===== src/rtl/cnn_pkg.sv =====
// Shared definitions for the CNN front-end frame sequencer: sequencer FSM
// states, pixel width and the fixed lengths of the CLEAR and DRAIN phases.
package cnn_pkg;

  localparam int PIX_W        = 8;
  localparam int CLEAR_CYCLES = 2;
  localparam int DRAIN_CYCLES = 2;

  typedef enum logic [2:0] {
    ST_IDLE   = 3'd0,
    ST_CLEAR  = 3'd1,
    ST_STREAM = 3'd2,
    ST_DRAIN  = 3'd3,
    ST_DONE   = 3'd4
  } seq_state_e;

  // Number of complete 3x3 windows that fit inside a w x h frame.
  function automatic logic [15:0] expected_windows(input int w, input int h);
    return 16'((w - 2) * (h - 2));
  endfunction

endpackage


===== src/rtl/seq_addr_gen.sv =====
// Raster address counter for the pixel RAM. Counts 0..COUNT-1 on enable,
// wraps back to 0 after the last address, and can be cleared explicitly.
// last flags that the current address is the final pixel of the frame.
module seq_addr_gen #(
  parameter int ADDR_W = 10,
  parameter int COUNT  = 784
) (
  input  logic              clk,
  input  logic              rst,
  input  logic              clr,
  input  logic              en,
  output logic [ADDR_W-1:0] addr,
  output logic              last
);

  localparam logic [ADDR_W-1:0] LAST_ADDR = ADDR_W'(COUNT - 1);

  logic [ADDR_W-1:0] addr_q;
  logic [ADDR_W-1:0] addr_d;

  // Next address: clear wins, otherwise advance (with wrap) on each issued read.
  always_comb begin
    addr_d = addr_q;
    if (clr) begin
      addr_d = '0;
    end else if (en) begin
      if (addr_q == LAST_ADDR) begin
        addr_d = '0;
      end else begin
        addr_d = addr_q + ADDR_W'(1);
      end
    end
  end

  // Address register.
  always_ff @(posedge clk or posedge rst) begin
    if (rst) begin
      addr_q <= '0;
    end else begin
      addr_q <= addr_d;
    end
  end

  assign addr = addr_q;
  assign last = (addr_q == LAST_ADDR);

endmodule


===== src/rtl/conv_frame_sequencer.sv =====
// Frame-level controller for the 3x3 sliding-window generator.
// IDLE -> CLEAR (generator held in reset) -> STREAM (raster reads from the
// pixel RAM, suspended by stall) -> DRAIN (flush pixel register and generator
// latency) -> DONE (one-cycle done pulse) -> IDLE.
// Optional feature macro: CONV_SEQ_WIN_CHECK_EN enables the window counter and
// the end-of-frame count comparison; without it win_count and count_err are 0.
module conv_frame_sequencer
  import cnn_pkg::*;
#(
  parameter int IMG_WIDTH  = 28,
  parameter int IMG_HEIGHT = 28,
  parameter int ADDR_W     = 10
) (
  input  logic              clk,
  input  logic              rst,
  input  logic              start,
  input  logic              stall,
  output logic              busy,
  output logic              done,
  output logic              mem_rd_en,
  output logic [ADDR_W-1:0] mem_addr,
  input  logic [PIX_W-1:0]  mem_rd_data,
  output logic              win_rst_n,
  output logic              pixel_valid,
  output logic [PIX_W-1:0]  pixel_in,
  input  logic              win_valid,
  output logic [15:0]       win_count,
  output logic              count_err
);

  localparam int N_PIX = IMG_WIDTH * IMG_HEIGHT;

  seq_state_e        state_q;
  seq_state_e        state_d;
  logic [1:0]        cyc_q;
  logic [1:0]        cyc_d;
  logic              start_accept;
  logic              addr_last;
  logic              pixel_valid_q;
  logic              pixel_valid_d;
  logic [PIX_W-1:0]  pixel_in_q;
  logic [PIX_W-1:0]  pixel_in_d;

  // Next-state logic and the read strobe; CLEAR and DRAIN are timed by cyc_q.
  always_comb begin
    state_d      = state_q;
    cyc_d        = cyc_q;
    mem_rd_en    = 1'b0;
    start_accept = 1'b0;
    unique case (state_q)
      ST_IDLE: begin
        if (start) begin
          start_accept = 1'b1;
          state_d      = ST_CLEAR;
          cyc_d        = 2'd0;
        end
      end
      ST_CLEAR: begin
        if (cyc_q == 2'(CLEAR_CYCLES - 1)) begin
          state_d = ST_STREAM;
          cyc_d   = 2'd0;
        end else begin
          cyc_d = cyc_q + 2'd1;
        end
      end
      ST_STREAM: begin
        mem_rd_en = ~stall;
        if (~stall && addr_last) begin
          state_d = ST_DRAIN;
          cyc_d   = 2'd0;
        end
      end
      ST_DRAIN: begin
        if (cyc_q == 2'(DRAIN_CYCLES - 1)) begin
          state_d = ST_DONE;
          cyc_d   = 2'd0;
        end else begin
          cyc_d = cyc_q + 2'd1;
        end
      end
      ST_DONE: begin
        state_d = ST_IDLE;
      end
      default: begin
        state_d = ST_IDLE;
        cyc_d   = 2'd0;
      end
    endcase
  end

  // FSM state and phase counter registers.
  always_ff @(posedge clk or posedge rst) begin
    if (rst) begin
      state_q <= ST_IDLE;
      cyc_q   <= 2'd0;
    end else begin
      state_q <= state_d;
      cyc_q   <= cyc_d;
    end
  end

  // Raster address; cleared on start so an abandoned frame never leaks in.
  seq_addr_gen #(
    .ADDR_W (ADDR_W),
    .COUNT  (N_PIX)
  ) u_addr_gen (
    .clk  (clk),
    .rst  (rst),
    .clr  (start_accept),
    .en   (mem_rd_en),
    .addr (mem_addr),
    .last (addr_last)
  );

  // Pixel path: strobe follows the read by one cycle, data is captured
  // while the strobe is high and held otherwise.
  always_comb begin
    pixel_valid_d = mem_rd_en;
    pixel_in_d    = pixel_in_q;
    if (pixel_valid_q) begin
      pixel_in_d = mem_rd_data;
    end
  end

  // Pixel path registers.
  always_ff @(posedge clk or posedge rst) begin
    if (rst) begin
      pixel_valid_q <= 1'b0;
      pixel_in_q    <= '0;
    end else begin
      pixel_valid_q <= pixel_valid_d;
      pixel_in_q    <= pixel_in_d;
    end
  end

  assign pixel_valid = pixel_valid_q;
  assign pixel_in    = pixel_in_q;
  assign busy        = (state_q != ST_IDLE);
  assign done        = (state_q == ST_DONE);
  // Generator is held in reset both by the system reset and during CLEAR.
  assign win_rst_n   = ~(rst | (state_q == ST_CLEAR));

`ifdef CONV_SEQ_WIN_CHECK_EN
  localparam logic [15:0] EXP_WINDOWS = expected_windows(IMG_WIDTH, IMG_HEIGHT);

  logic [15:0] win_count_q;
  logic [15:0] win_count_d;
  logic        count_err_q;
  logic        count_err_d;
  logic        count_phase;

  assign count_phase = (state_q == ST_STREAM) || (state_q == ST_DRAIN);

  // Saturating window counter; the verdict is latched as DONE is left.
  always_comb begin
    win_count_d = win_count_q;
    count_err_d = count_err_q;
    if (start_accept) begin
      win_count_d = 16'd0;
      count_err_d = 1'b0;
    end else begin
      if (win_valid && count_phase && (win_count_q != 16'hFFFF)) begin
        win_count_d = win_count_q + 16'd1;
      end
      if (state_q == ST_DONE) begin
        count_err_d = (win_count_q != EXP_WINDOWS);
      end
    end
  end

  // Window counter and error flag registers.
  always_ff @(posedge clk or posedge rst) begin
    if (rst) begin
      win_count_q <= 16'd0;
      count_err_q <= 1'b0;
    end else begin
      win_count_q <= win_count_d;
      count_err_q <= count_err_d;
    end
  end

  assign win_count = win_count_q;
  assign count_err = count_err_q;
`else
  logic unused_win_valid;

  assign unused_win_valid = win_valid;
  assign win_count        = 16'd0;
  assign count_err        = 1'b0;
`endif

endmodule


===== config.mk =====
export PLATFORM = ihp-sg13g2
export DESIGN_NAME = conv_frame_sequencer
export DESIGN_NICKNAME = d
export VERILOG_FILES = /design/src/rtl/cnn_pkg.sv /design/src/rtl/seq_addr_gen.sv /design/src/rtl/conv_frame_sequencer.sv
export SDC_FILE = /design/constraint.sdc
export NUM_CORES = 1
export LEC_CHECK = 0
export BUFFER_PORTS_ARGS = -buffer_cell sg13g2_buf_4
export CELL_PAD_IN_SITES_DETAIL_PLACEMENT = 0
export CELL_PAD_IN_SITES_GLOBAL_PLACEMENT = 2
export CORE_MARGIN = 20
export CORE_UTILIZATION = 31
export CTS_CLUSTER_SIZE = 4
export DETAILED_ROUTE_END_ITERATION = 7
export GPL_TIMING_DRIVEN = 0
export HOLD_SLACK_MARGIN = 0.03
export PLACE_DENSITY = 0.88
export RECOVER_POWER = 25
export SYNTH_ARGS = -nofsm -noshare
export SYNTH_HDL_FRONTEND = slang
export SYNTH_SLANG_ARGS = --single-unit

===== constraint.sdc =====
create_clock -name clk -period 1.2 [get_ports clk]
set_input_delay 0 -clock clk [delete_from_list [all_inputs] [get_ports clk]]
set_output_delay 0 -clock clk [all_outputs]
set_load 0.02 [all_outputs]

===== ihp-sg13g2_excerpts/config.mk =====
# Excerpt of ihp-sg13g2/config.mk
# The design's config.mk overrides what is set with ?=.
export DONT_USE_CELLS += \
sg13g2_lgcp_1 \
sg13g2_sighold \
sg13g2_slgcp_1 \
sg13g2_dfrbp_2
export IO_PLACER_V ?= Metal2
export IO_PLACER_H ?= Metal3
export MIN_ROUTING_LAYER    ?= Metal2
export MAX_ROUTING_LAYER    ?= Metal5

===== ihp-sg13g2_excerpts/tech.lef =====
# Excerpt of ihp-sg13g2/lef/sg13g2_tech.lef
LAYER Metal1
  TYPE ROUTING ;
  DIRECTION HORIZONTAL ;
  PITCH 0.42 ;
  WIDTH 0.16 ;
END Metal1
LAYER Metal2
  TYPE ROUTING ;
  DIRECTION VERTICAL ;
  PITCH 0.48 ;
  WIDTH 0.20 ;
END Metal2
LAYER Metal3
  TYPE ROUTING ;
  DIRECTION HORIZONTAL ;
  PITCH 0.42 ;
  WIDTH 0.20 ;
END Metal3
LAYER Metal4
  TYPE ROUTING ;
  DIRECTION VERTICAL ;
  PITCH 0.48 ;
  WIDTH 0.20 ;
END Metal4
LAYER Metal5
  TYPE ROUTING ;
  DIRECTION HORIZONTAL ;
  PITCH 0.42 ;
  WIDTH 0.20 ;
END Metal5
# Excerpt of ihp-sg13g2/lef/sg13g2_stdcell.lef
SITE CoreSite
  CLASS CORE ;
  SIZE 0.48 BY 3.78 ;
END CoreSite

===== ihp-sg13g2_excerpts/setRC.tcl =====
# Excerpt of ihp-sg13g2/setRC.tcl
# Resistance in kohm and capacitance in pF, per um of wire. Final timing uses extracted values instead.
set_layer_rc -layer Metal2 -resistance 2.53519E-03 -capacitance 1.69121E-04
set_layer_rc -layer Metal3 -resistance 1.54329E-03 -capacitance 1.82832E-04
set_layer_rc -layer Metal4 -resistance 6.31424E-04 -capacitance 1.66454E-04
set_layer_rc -layer Metal5 -resistance 6.84051E-04 -capacitance 8.57431E-05
set_wire_rc -signal -resistance 2.07259E-03 -capacitance 1.73072E-04
set_wire_rc -clock -resistance 2.48603E-03 -capacitance 1.44812E-04

===== ihp-sg13g2_excerpts/cells.lib =====
/* Excerpt of the cell library that the flow read, with its values unchanged. It holds, for a
   selection of cell families, the type with the most total area after synthesis of run 1. It also
   covers part of the worst setup path after synthesis of run 1. Some of that path's arcs have their
   delay table, in full. Other cells, attributes and tables are omitted. */
/* ihp-sg13g2/lib/sg13g2_stdcell_typ_1p20V_25C.lib */
library (sg13g2_stdcell_typ_1p20V_25C) {
  delay_model : table_lookup;
  capacitive_load_unit (1,pf);
  leakage_power_unit : "1pW";
  time_unit : "1ns";
  voltage_unit : "1V";
  nom_temperature : 25;
  nom_voltage : 1.2;
  operating_conditions (sg13g2_stdcell_typ_1p20V_25C) {
    process : 1;
    temperature : 25;
    voltage : 1.2;
  }
  lu_table_template (TIMING_DELAY_7x7ds1) {
    variable_1 : input_net_transition;
    variable_2 : total_output_net_capacitance;
  }
  cell (sg13g2_a21oi_1) {
    area : 9.072;
    cell_leakage_power : 114.477;
    pin (Y) {
      direction : "output";
      function : "!((A1*A2)+B1)";
      max_capacitance : 0.3;
    }
    pin (A1) {
      direction : "input";
      capacitance : 0.00301392;
      rise_capacitance : 0.00298592;
      fall_capacitance : 0.00304192;
    }
    pin (A2) {
      direction : "input";
      capacitance : 0.00304949;
      rise_capacitance : 0.00309582;
      fall_capacitance : 0.00300316;
    }
    pin (B1) {
      direction : "input";
      capacitance : 0.00287829;
      rise_capacitance : 0.0029488;
      fall_capacitance : 0.00280779;
    }
  }
  cell (sg13g2_buf_1) {
    area : 7.2576;
    cell_leakage_power : 110.317;
    pin (X) {
      direction : "output";
      function : "A";
      max_capacitance : 0.3;
    }
    pin (A) {
      direction : "input";
      capacitance : 0.00226339;
      rise_capacitance : 0.00229273;
      fall_capacitance : 0.00223405;
    }
  }
  cell (sg13g2_dfrbpq_1) {
    area : 48.9888;
    cell_leakage_power : 510.516;
    pin (Q) {
      direction : "output";
      function : "IQ";
      max_capacitance : 0.3;
      timing () {
        related_pin : "CLK";
        timing_sense : non_unate;
        timing_type : rising_edge;
        cell_rise (TIMING_DELAY_7x7ds1) {
          index_1 ("0.0186, 0.0966, 0.174, 0.3294, 0.6408, 1.263, 2.5074");
          index_2 ("0.001, 0.0234, 0.039, 0.0648, 0.108, 0.18, 0.3");
          values ( \
            "0.156312, 0.221556, 0.264872, 0.336742, 0.456284, 0.655461, 0.98727", \
            "0.193883, 0.259702, 0.303134, 0.374646, 0.494267, 0.693571, 1.02603", \
            "0.219552, 0.28525, 0.328671, 0.400172, 0.519756, 0.718981, 1.05283", \
            "0.258003, 0.323679, 0.367198, 0.438686, 0.558207, 0.75734, 1.0894", \
            "0.313349, 0.378983, 0.422406, 0.494019, 0.613563, 0.812697, 1.14462", \
            "0.389671, 0.455303, 0.498808, 0.570266, 0.689911, 0.889149, 1.22102", \
            "0.492522, 0.55849, 0.601935, 0.673454, 0.793027, 0.992345, 1.32417" \
          );
        }
      }
    }
    pin (CLK) {
      direction : "input";
      capacitance : 0.00276968;
      rise_capacitance : 0.00296935;
      fall_capacitance : 0.00253673;
    }
    pin (D) {
      direction : "input";
      capacitance : 0.00141962;
      rise_capacitance : 0.00140953;
      fall_capacitance : 0.00142972;
    }
    pin (RESET_B) {
      direction : "input";
      capacitance : 0.00508666;
      rise_capacitance : 0.00509659;
      fall_capacitance : 0.00507838;
    }
    ff (IQ,IQN) {
      clear : "RESET_B'";
      clocked_on : "CLK";
      next_state : "D";
    }
  }
  cell (sg13g2_mux2_1) {
    area : 18.144;
    cell_leakage_power : 246.339;
    pin (X) {
      direction : "output";
      function : "(!S*A0)+(S*A1)";
      max_capacitance : 0.3;
    }
    pin (A0) {
      direction : "input";
      capacitance : 0.00278055;
      rise_capacitance : 0.00282301;
      fall_capacitance : 0.00273808;
    }
    pin (A1) {
      direction : "input";
      capacitance : 0.00288461;
      rise_capacitance : 0.0029269;
      fall_capacitance : 0.00284232;
    }
    pin (S) {
      direction : "input";
      capacitance : 0.00505031;
      rise_capacitance : 0.00509659;
      fall_capacitance : 0.00500403;
    }
  }
  cell (sg13g2_nand2_1) {
    area : 7.2576;
    cell_leakage_power : 81.2456;
    pin (Y) {
      direction : "output";
      function : "!(A*B)";
      max_capacitance : 0.3;
    }
    pin (A) {
      direction : "input";
      capacitance : 0.00288593;
      rise_capacitance : 0.00292764;
      fall_capacitance : 0.00284422;
    }
    pin (B) {
      direction : "input";
      capacitance : 0.00297812;
      rise_capacitance : 0.00309603;
      fall_capacitance : 0.0028602;
    }
  }
  cell (sg13g2_nand4_1) {
    area : 10.8864;
    pin (Y) {
      direction : "output";
      function : "!(A*B*C*D)";
      max_capacitance : 0.3;
      timing () {
        related_pin : "B";
        timing_sense : negative_unate;
        timing_type : combinational;
        cell_fall (TIMING_DELAY_7x7ds1) {
          index_1 ("0.0186, 0.0966, 0.174, 0.3294, 0.6408, 1.263, 2.5074");
          index_2 ("0.001, 0.0234, 0.039, 0.0648, 0.108, 0.18, 0.3");
          values ( \
            "0.0712232, 0.249198, 0.371532, 0.573904, 0.912287, 1.4768, 2.41725", \
            "0.0971045, 0.281225, 0.404159, 0.607289, 0.945852, 1.51009, 2.45048", \
            "0.115536, 0.311595, 0.435433, 0.638403, 0.97753, 1.54208, 2.48256", \
            "0.142168, 0.366828, 0.495835, 0.701153, 1.0408, 1.60588, 2.54714", \
            "0.179651, 0.458491, 0.602686, 0.821321, 1.16821, 1.73442, 2.67545", \
            "0.235331, 0.597597, 0.774187, 1.02576, 1.4034, 1.98936, 2.93715", \
            "0.322433, 0.80121, 1.02814, 1.34115, 1.78887, 2.44142, 3.4374" \
          );
        }
      }
    }
    pin (A) {
      direction : "input";
      capacitance : 0.00287103;
      rise_capacitance : 0.00290247;
      fall_capacitance : 0.00283958;
    }
    pin (B) {
      direction : "input";
      capacitance : 0.00301034;
      rise_capacitance : 0.00310698;
      fall_capacitance : 0.00291369;
    }
    pin (C) {
      direction : "input";
      capacitance : 0.00302907;
      rise_capacitance : 0.00313842;
      fall_capacitance : 0.00291972;
    }
    pin (D) {
      direction : "input";
      capacitance : 0.00299934;
      rise_capacitance : 0.00312127;
      fall_capacitance : 0.00287742;
    }
  }
  cell (sg13g2_nor4_2) {
    area : 21.7728;
    pin (Y) {
      direction : "output";
      function : "!(A+B+C+D)";
      max_capacitance : 0.6;
      timing () {
        related_pin : "A";
        timing_sense : negative_unate;
        timing_type : combinational;
        cell_rise (TIMING_DELAY_7x7ds1) {
          index_1 ("0.0186, 0.0966, 0.174, 0.3294, 0.6408, 1.263, 2.5074");
          index_2 ("0.001, 0.0468, 0.078, 0.1296, 0.216, 0.36, 0.6");
          values ( \
            "0.111204, 0.386114, 0.570494, 0.875226, 1.38517, 2.23498, 3.65122", \
            "0.13666, 0.41212, 0.597162, 0.9026, 1.41326, 2.26325, 3.67965", \
            "0.153314, 0.431654, 0.616906, 0.92241, 1.43355, 2.28362, 3.69974", \
            "0.175937, 0.465974, 0.651832, 0.95763, 1.47227, 2.31937, 3.73643", \
            "0.202236, 0.523651, 0.715443, 1.02435, 1.53574, 2.3867, 3.80406", \
            "0.226634, 0.61119, 0.819002, 1.14323, 1.66535, 2.51877, 3.93516", \
            "0.251214, 0.738489, 0.981652, 1.3404, 1.89618, 2.77534, 4.20275" \
          );
        }
      }
    }
    pin (A) {
      direction : "input";
      capacitance : 0.00575888;
      rise_capacitance : 0.00569235;
      fall_capacitance : 0.0058254;
    }
    pin (B) {
      direction : "input";
      capacitance : 0.00571716;
      rise_capacitance : 0.00569981;
      fall_capacitance : 0.0057345;
    }
    pin (C) {
      direction : "input";
      capacitance : 0.00567206;
      rise_capacitance : 0.00570015;
      fall_capacitance : 0.00564397;
    }
    pin (D) {
      direction : "input";
      capacitance : 0.00553397;
      rise_capacitance : 0.00571868;
      fall_capacitance : 0.00534926;
    }
  }
}

## Use of the excerpt's cells after synthesis of run 1

Instances and area:

| cell | number | total area (um^2) |
|---|---|---|
| dfrbpq_1 | 24 | 1175.7 |
| mux2_1 | 8 | 145.2 |
| buf_1 | 19 | 137.9 |
| a21oi_1 | 7 | 63.5 |
| nand2_1 | 8 | 58.1 |
| nand4_1 | 3 | 32.7 |
| nor4_2 | 1 | 21.8 |
| types not in the excerpt (22) | 57 | 569.7 |
| total | 127 | 2204.5 |

## Worst setup path after synthesis of run 1, arc by arc

OpenSTA, ideal clock, no wires.

| start of the path | value |
|---|---|
| kind | reg-to-reg |
| clock arrival at the launching flip-flop | 0.0000 ns |

Arcs:

| cell | pins | transitions | input transition (ns) | output load (pF) | arc delay (ns) |
|---|---|---|---|---|---|
| dfrbpq_1 | CLK->Q | rise->rise | 0.0000 | 0.0368 | 0.2496 |
| nand4_1 | B->Y | rise->fall | 0.1568 | 0.0174 | 0.2530 |
| nor4_2 | A->Y | fall->rise | 0.2310 | 0.0108 | 0.2222 |
| nand2_1 | B->Y | rise->fall | 0.1606 | 0.0030 | 0.0819 |
| a221oi_1 | A2->Y | fall->rise | 0.0465 | 0.0014 | 0.1331 |

| end of the path | value |
|---|---|
| arrival time | 0.9399 ns |
| data required time | 1.0615 ns |
| setup slack | 0.1216 ns |

==> results.json, run 1 <==
{
  "ys_seq_elements": 24,
  "maxSlewViolCount": 0,
  "hold_path_end": "state_q[0]",
  "power_frac_clock": 0.118,
  "avgRoutedWirePerCell_um": 24.4,
  "coreArea_um2": 6670,
  "switching_power_mw": 0.745,
  "max_cap_viol_count": 0,
  "place_ws_ps": 22.5,
  "dieArea_um2": 15500,
  "worst_slack_ps": 86.1,
  "cts_root_buf": "buf_4",
  "r2r_setup_slack_ps": 90,
  "io_pins": 53,
  "grt_use_metal4": 0,
  "hold_depth": 4,
  "utilization": 0.464,
  "hpwl_mm": 3.82,
  "grt_pass1_vias": 1108,
  "row_count": 21,
  "synth.avg_cell_area_um2": 17.4,
  "p_comb_frac": 0.326,
  "gp_congestion": 0.538,
  "grt.metal3_usage": 0.0756,
  "worstSetupPathType": "reg2reg",
  "cellInternalPower_mw": 2.03,
  "switching_share": 0.269,
  "clock_latency_ps": 190,
  "synthDistinctLibCells": 29,
  "taps": 0,
  "crit_fanout": 5,
  "dp_cells": 183,
  "die_h_um": 124,
  "fin_worst_skew_ps": 6.02,
  "vias_per_cell": 5.20,
  "cts_buffer_depth": 2,
  "slew_headroom": 0.902,
  "n_antenna_cell": 0,
  "leakagePower_nw": 245,
  "period_minus_slack_ps": 1110,
  "cts_max_level": 2,
  "power_mw": 2.77,
  "port_buffers": 34,
  "worstPathArrival_ps": 1160,
  "drc": 0,
  "outcome": "finished clean",
  "fin_area_um2": 3100,
  "setup-violations-final": 0,
  "worst_setup_path_start_kind": "register",
  "finalSetupTns_ps": 0,
  "seq_area_frac_synth": 0.533,
  "cts_tree": "built",
  "grt_most_used_layer": "Metal2",
  "path_clk_slew_ps": 50,
  "syn_inst": 127,
  "p_seq_frac": 0.555,
  "yosysWarningCount": 1,
  "chipWidth_um": 124,
  "p_per_area_nw_per_um2": 895,
  "vias": 1029,
  "drive_gt1_frac": 0.237,
  "grt_pass1_wl_mm": 7.65,
  "start_util": 0.331,
  "rsz0062_at_grt": "false",
  "synthFlopType": "dfrbpq_1",
  "cts_buffers": 5,
  "holdCritPathClass": "in2reg",
  "clock.fmax_mhz": 898,
  "overflow": 0,
  "drt_wl_total_mm": 4.83,
  "final_nets": 213,
  "grt_use_total": 0.0451,
  "cts_sinks": 24,
  "tightest_slew_ps": 246,
  "critical_path_required_ps": 1250,
  "fin_cells": 198,
  "ant_nets": 0,
  "drtIter0Drc": 84,
  "worst-r2r-cell-count": 5,
  "syn_area_um2": 2200,
  "place_area_um2": 2860,
  "hold_slack_ps": 95.1,
  "r2r-end": "state_q[0]",
  "hold_start": "stall",
  "final_hold_viol_count": 0,
  "first_pass_iters": 4,
  "grt_start_max_net_pins": 9,
  "endpoint_kind": "register",
  "grt_antenna_before_repair": 0,
  "peakVddDrop_uv": 6120,
  "reg2reg_from": "u_addr_gen.addr[2]",
  "grtUsagemetal2": 0.109,
  "syn_to_final_growth_pct": 40.4,
  "drv_fanout": 0,
  "min_period_over_period": 0.928,
  "num-fill-cells": 390
}
## registers in the layout, indices dropped and copies added, names as in the netlist
name / count
cyc_q: 2
pixel_in: 8
pixel_valid: 1
state_q: 3
u_addr_gen.addr: 10
## cells in the final DEF, fill, tap and decap left out, types with 2 or more instances in the layout
cell           Yosys  layout
buf_4              0      40
buf_1             19      25
dfrbpq_1          24      24
tielo              1      17
mux2_1             8       8
dlygate4sd3_1      0       8
nand2_1            8       7
a21oi_1            7       7
nor2_1             7       7
o21ai_1            6       6
nor2b_1            6       6
inv_1              6       5
and2_1             4       4
nand4_1            3       3
a221oi_1           3       3
xnor2_1            3       3
nand3_1            3       3
xor2_1             3       3
or3_1              2       2
nand2b_1           2       2
nor3_1             2       2
## cells by family (layout without fill, tap and decap cells)
| group | after synthesis | in the layout | share of synthesized area |
|---|---|---|---|
| buffers and inverters | 25 | 80 | 0.0774 |
| multiplexers | 8 | 8 | 0.0658 |
| flip-flops | 24 | 24 | 0.533 |
| other | 1 | 17 | 0.00329 |
| AND/OR/NAND/NOR | 46 | 46 | 0.202 |
| AO/OA/AOI/OAI | 17 | 17 | 0.0790 |
| XOR/XNOR | 6 | 6 | 0.0395 |
## synth_stat cells (2+ instances only)
cell type	n	area, um^2
nand4_1	3	32.7
nor3_1	2	18.1
nand2b_1	2	18.1
a21oi_1	7	63.5
xor2_1	3	43.5
nand3_1	3	27.2
inv_1	6	32.7
xnor2_1	3	43.5
mux2_1	8	145
buf_1	19	138
nand2_1	8	58.1
o21ai_1	6	54.4
dfrbpq_1	24	1180
nor2b_1	6	54.4
or3_1	2	25.4
and2_1	4	36.3
a221oi_1	3	43.5
nor2_1	7	50.8
## power groups by stage
stage | combinational [mW] | sequential, mW | clock, mW
final | 0.905 | 1.54 | 0.328
after global routing | 0.988 | 1.56 | 0.365
after detailed placement | 0.892 | 1.55 | 0
after floorplan | 0.399 | 1.62 | 0
after CTS | 0.913 | 1.54 | 0.331
after global placement | 0.854 | 1.54 | 0
## worst max-delay path by stage
stage	cells after the start	startpoint	slack [ps]	endpoint
final	5	u_addr_gen.addr[2]	90	state_q[0]
after global routing	5	u_addr_gen.addr[2]	4	state_q[0]
after CTS	4	u_addr_gen.addr[0]	0.7	state_q[0]
after detailed placement	4	u_addr_gen.addr[2]	20	state_q[0]
after global placement	4	u_addr_gen.addr[2]	40	state_q[0]
after floorplan	4	u_addr_gen.addr[0]	120	state_q[0]
## metal layers
layer,vias up,share of wire,routed length [um]
Metal5,-,0,0
Metal3,15,0.47,2250
Metal2,456,0.52,2510
Metal1,558,-,-
Metal4,0,0.016,76
## critical path, stage by stage (launching register included)
cell and delay [ps]:
dfrbpq_1 240, nand4_1 140, buf_4 120, nor4_2 220, nand2_1 90, a221oi_1 160
## layout make-up
cell class,instances,area (um^2),share of cell area
Buffer,19,138,0.0445
Clock buffer,5,72.6,0.0234
Inverter,6,34.5,0.0111
Multi-Input combinational cell,77,855,0.276
Sequential cell,24,1180,0.380
Tie cell,17,123,0.0399
Timing Repair Buffer,50,697,0.225
## what timing repair did
action                                  in CTS  in global routing
endpoints found under the setup margin       0                 10
resized for setup                            0                  2
setup buffers                                0                  2
hold buffers                                 8                  0
endpoints found under the hold margin        8                  0
(Power assumes the default switching activity.)
==> inputs of run 2 (changes only) <==
- SYNTH_HIERARCHICAL: unset -> 1
==> run 2 against run 1 <==
  * The run now ends with negative setup slack unresolved
  * Design area grew 6.0%
  * Sequential share of layout area fell by 2.0 points
  * Combinational power fell by 46%
  * Routed wire length rose by 2.9%
  * Register-to-register slack worse by 97 ps
  * Total power shrank 22%
  * Global-route usage is 0.088 points higher
  * Sequential power shrank 12%
  * Worst hold slack worse by 5.6 ps
  * Die area fell by 0.67%
  * Sequential cell count stayed put
  * Critical path type unchanged
  * Largest power group unchanged
==> results.json, run 2 <==
{
  "ant_nets": 0,
  "slew_headroom": 0.894,
  "drtIter0Drc": 41,
  "grt_antenna_before_repair": 0,
  "worstPathArrival_ps": 1280,
  "vias_per_cell": 4.85,
  "taps": 0,
  "dieArea_um2": 15400,
  "holdCritPathClass": "in2async",
  "peakVddDrop_uv": 7310,
  "cts_buffers": 5,
  "violations": "negative setup slack",
  "vias": 1057,
  "clock_latency_ps": 190,
  "coreArea_um2": 6630,
  "drc": 0,
  "syn_area_um2": 2180,
  "tightest_slew_ps": 267,
  "final_nets": 233,
  "cts_buffer_depth": 2,
  "grt_use_total": 0.0460,
  "finalSetupTns_ps": -10.5,
  "start_util": 0.329,
  "cts_tree": "built",
  "period_minus_slack_ps": 1210,
  "clock.fmax_mhz": 826,
  "utilization": 0.495,
  "hpwl_mm": 3.59,
  "p_per_area_nw_per_um2": 659,
  "final_hold_viol_count": 0,
  "worst_slack_ps": -10.5,
  "grt_pass1_vias": 1169,
  "drt_wl_total_mm": 4.97,
  "synth.avg_cell_area_um2": 17.2,
  "yosysMostFrequentCell": "dfrbpq_1",
  "cts_max_level": 2,
  "synth_top_area_share": 0.539,
  "crit_fanout": 2,
  "gp_congestion": 0.557,
  "synthDistinctLibCells": 25,
  "grt_pass1_wl_mm": 7.70,
  "overflow": 0,
  "regArea_um2": 1180,
  "syn_inst": 127,
  "synth_area_leaders": "dfrbpq_1 54%, mux2_1 7.5%, buf_1 6.3%",
  "rsz0062_at_grt": "true",
  "grt_start_max_net_pins": 9,
  "port_buffers": 34,
  "min_period_over_period": 1.01,
  "place_ws_ps": -159,
  "seq_area_frac_synth": 0.539,
  "leakagePower_nw": 233,
  "cts_sinks": 24,
  "n_antenna_cell": 0,
  "multi_input_area_um2": 847,
  "num-fill-cells": 386,
  "io_pins": 53,
  "final_common_cell": "buf_1",
  "chipWidth_um": 124,
  "ys_seq_elements": 24,
  "die_h_um": 124,
  "outcome": "finished with violations",
  "endpoint_kind": "register",
  "largest_register_ffs": 10,
  "maxSlewViolCount": 0,
  "drv_fanout": 0,
  "drive_gt1_frac": 0.248,
  "critical_path_required_ps": 1270,
  "max_cap_viol_count": 0,
  "syn_to_final_growth_pct": 50.3,
  "yosysWarningCount": 4,
  "fin_worst_skew_ps": 2.49,
  "synth_top_area_cell": "dfrbpq_1",
  "setup-violations-final": 1,
  "path_clk_slew_ps": 40,
  "yosys-top-cells-count": "24 x dfrbpq_1, 19 x buf_1, 12 x nor2_1, 9 x inv_1, 9 x mux2_1",
  "first_pass_iters": 4,
  "worst-r2r-cell-count": 13,
  "layout_common_cells": "43 x buf_1, 37 x buf_4, 21 x dfrbpq_1",
  "avgRoutedWirePerCell_um": 22.8,
  "row_count": 21,
  "synthFlopType": "dfrbpq_1",
  "cts_root_buf": "buf_4",
  "worst_setup_path_start_kind": "register",
  "power_mw": 2.16,
  "worstSetupPathType": "reg2reg"
}
-- run 2: metal layers --
layer | up-vias | wire, um | global-route usage
Metal5 | - | 0 | 0
Metal3 | 10 | 2360 | 0.0793
Metal2 | 458 | 2590 | 0.108
Metal4 | 0 | 20 | 0
Metal1 | 589 | - | -
-- run 2: where the power goes --
group / internal (mW) / switching (mW) / total [mW]
combinational: 0.262 / 0.230 / 0.492
sequential: 1.25 / 0.111 / 1.36
clock: 0.153 / 0.158 / 0.312
total: 1.66 / 0.499 / 2.16
-- run 2: timing repair --
action                                  CTS  global route
setup buffers                            18             6
gates cloned                              0             0
gates resized for setup                  10             7
hold buffers                              9             0
endpoints found under the hold margin     9             0
pin swaps                                 4             3
endpoints found under the setup margin    6             6
-- run 2: kinds of logic after synthesis --
logic type / count (synthesis) / synth area share
compound gates: 9 / 0.0390
xor+xnor: 10 / 0.0665
buf+inv: 29 / 0.0898
flops: 24 / 0.539
mux: 9 / 0.0748
other cells: 1 / 0.00333
simple gates: 45 / 0.188
-- run 2: area by class of cell --
cell class,count,share of cell area
Sequential cell,24,0.360
Multi-Input combinational cell,73,0.258
Tie cell,17,0.0376
Timing Repair Buffer,71,0.264
Clock buffer,5,0.0221
Inverter,9,0.0149
Buffer,19,0.0431
-- run 2: stage by stage --
| stage | hold WS [ps] | instance area, um^2 | cells |
|---|---|---|---|
| floorplan | 43.8 | 2310 | 143 |
| global placement | 152 | 2800 | 177 |
| detailed placement | 156 | 2840 | 182 |
| CTS | 75.6 | 3220 | 213 |
| global route | 94.6 | 3280 | 218 |
| finish | 89.5 | 3280 | 218 |
-- run 2: critical path, cell delays in order, from the launching register on --
cell	delay, ps
dfrbpq_2	190
nand2b_2	120
buf_1	80
buf_1	60
buf_1	70
buf_1	60
buf_1	70
buf_1	60
buf_1	60
buf_2	70
buf_1	60
buf_1	60
buf_1	70
nor2_2	50
-- run 2: final timing paths --
kind | to | start | slack [ps]
setup / recovery | state_q[2] | state_q[2] | -10
hold / removal | u_addr_gen/addr[9] | rst | 90
setup reg to reg | state_q[2] | state_q[2] | -10
hold reg to reg | cyc_q[1] | cyc_q[1] | 270
max in group asynchronous | pixel_in[7] | rst | 670
min in group clk | state_q[0] | start | 90
==> inputs of run 3 (changes only) <==
- PLACE_DENSITY: 0.88 -> 0.82
==> run 3 against run 2 <==
  * The run now ends clean
  * Sequential share of layout area decreased by 0.66 points
  * Clock skew barely moved
  * Clock power hardly changed
  * Fmax up 2.9%
  * Critical path depth shrank 4
==> results.json, run 3 (synthesis gave the netlist of run 2 again) <==
{
  "outcome": "finished clean",
  "grt_antenna_before_repair": 0,
  "clock.fmax_mhz": 850,
  "overflow": 0,
  "vias": 1097,
  "period_minus_slack_ps": 1180,
  "dieArea_um2": 15400,
  "grt_pass1_wl_mm": 7.63,
  "final_common_cell": "buf_1",
  "peakVddDrop_uv": 4280,
  "drc": 0,
  "worstSetupPathType": "reg2reg",
  "power_mw": 2.16,
  "coreArea_um2": 6630,
  "cts_root_buf": "buf_4",
  "p_comb_frac": 0.230,
  "switching_share": 0.229,
  "place_ws_ps": -156,
  "hpwl_mm": 3.63,
  "place_area_um2": 2840,
  "avgRoutedWirePerCell_um": 21.9,
  "path_clk_slew_ps": 40,
  "layout_common_cells": "52 x buf_1, 37 x buf_4, 21 x dfrbpq_1",
  "switching_power_mw": 0.494,
  "ant_nets": 0,
  "fin_cells": 226,
  "rsz0062_at_grt": "true",
  "grt_start_max_net_pins": 9,
  "top_layer": "Metal4",
  "setup-violations-final": 0,
  "taps": 0,
  "port_buffers": 34,
  "cts_buffers": 5,
  "num-fill-cells": 398,
  "p_per_area_nw_per_um2": 647,
  "worst_setup_path_start_kind": "register",
  "max_cap_viol_count": 0,
  "worstPathArrival_ps": 1250,
  "wl_metal3_mm": 2.44,
  "start_util": 0.329,
  "cts_max_level": 2,
  "final_hold_viol_count": 0,
  "gp_congestion": 0.558,
  "tightest_slew_ps": 268,
  "cts_sinks": 24,
  "grt_pass1_vias": 1210,
  "fin_area_um2": 3340,
  "endpoint_kind": "register",
  "crit_fanout": 8,
  "slew_headroom": 0.893,
  "drv_fanout": 0,
  "critical_path_required_ps": 1270,
  "first_pass_iters": 4,
  "wl_metal2_mm": 2.40,
  "cts_tree": "built",
  "min_period_over_period": 0.980,
  "power_frac_clock": 0.144,
  "die_h_um": 124,
  "grt_use_total": 0.0453,
  "drive_gt1_frac": 0.239,
  "dp_cells": 182,
  "fin_worst_skew_ps": 2.12,
  "p_seq_frac": 0.626,
  "row_count": 21,
  "n_antenna_cell": 0,
  "finalSetupTns_ps": 0,
  "worst_slack_ps": 24.0,
  "utilization": 0.504,
  "io_pins": 53,
  "drt_wl_total_mm": 4.95,
  "holdCritPathClass": "in2async",
  "drtIter0Drc": 53,
  "chipWidth_um": 124,
  "maxSlewViolCount": 0,
  "leakagePower_nw": 228,
  "final_nets": 241,
  "metal4_length_um": 108,
  "syn_to_final_growth_pct": 53.1,
  "cts_buffer_depth": 2,
  "hold_slack_ps": 99.8,
  "largest_register_ffs": 10,
  "vias_per_cell": 4.85,
  "cellInternalPower_mw": 1.67,
  "clock_latency_ps": 190
}
## run 3: metal layers
| layer | up-vias | global-route usage |
|---|---|---|
| Metal1 | 600 | - |
| Metal2 | 479 | 0.0960 |
| Metal3 | 18 | 0.0836 |
| Metal4 | 0 | 0.00304 |
| Metal5 | - | 0 |
## run 3: what timing repair did
action / 4_1_cts / 5_1_grt
pin swaps: 4 / 7
hold endpoints to repair: 8 / 0
endpoints found under the setup margin: 7 / 7
resized for setup: 11 / 6
setup buffers: 24 / 11
hold buffers: 8 / 0
## run 3: worst max-delay path, stage by stage, from the launching register on
cell and delay, ps:
dfrbpq_2 210, buf_1 80, nor3_2 110, buf_1 120, buf_8 90, o21ai_1 80
buf_1 90, nor3_2 70, xnor2_1 110, and2_1 90
## run 3: cell type report
type | count | area (um^2) | share of cell area
multi-input combinational | 73 | 846 | 0.253
sequential | 24 | 1180 | 0.353
timing repair buffer | 79 | 929 | 0.278
inverter | 9 | 49.0 | 0.0147
tie | 17 | 123 | 0.0369
buffer | 19 | 142 | 0.0423
clock buffer | 5 | 72.6 | 0.0217
## run 3: path summary, 6_finish.rpt
check	slack, ps	start	depth (start not counted)	end
hold reg to reg	280	cyc_q[1]	2	cyc_q[1]
max in group asynchronous	660	rst	4	pixel_in[2]
setup reg to reg	20	state_q[0]	9	u_addr_gen/addr[8]
setup / recovery	20	state_q[0]	9	u_addr_gen/addr[8]
hold / removal	100	rst	2	u_addr_gen/addr[9]
min in group clk	120	start	4	state_q[0]
## run 3: power groups by stage
stage          Clock, mW  Combinational [mW]  Sequential, mW
6_report           0.311               0.496            1.35
5_1_grt            0.352               0.538            1.37
4_1_cts            0.322               0.501            1.35
3_5_place_dp           0               0.472            1.37
3_3_place_gp           0               0.463            1.36
2_1_floorplan          0               0.182            1.41
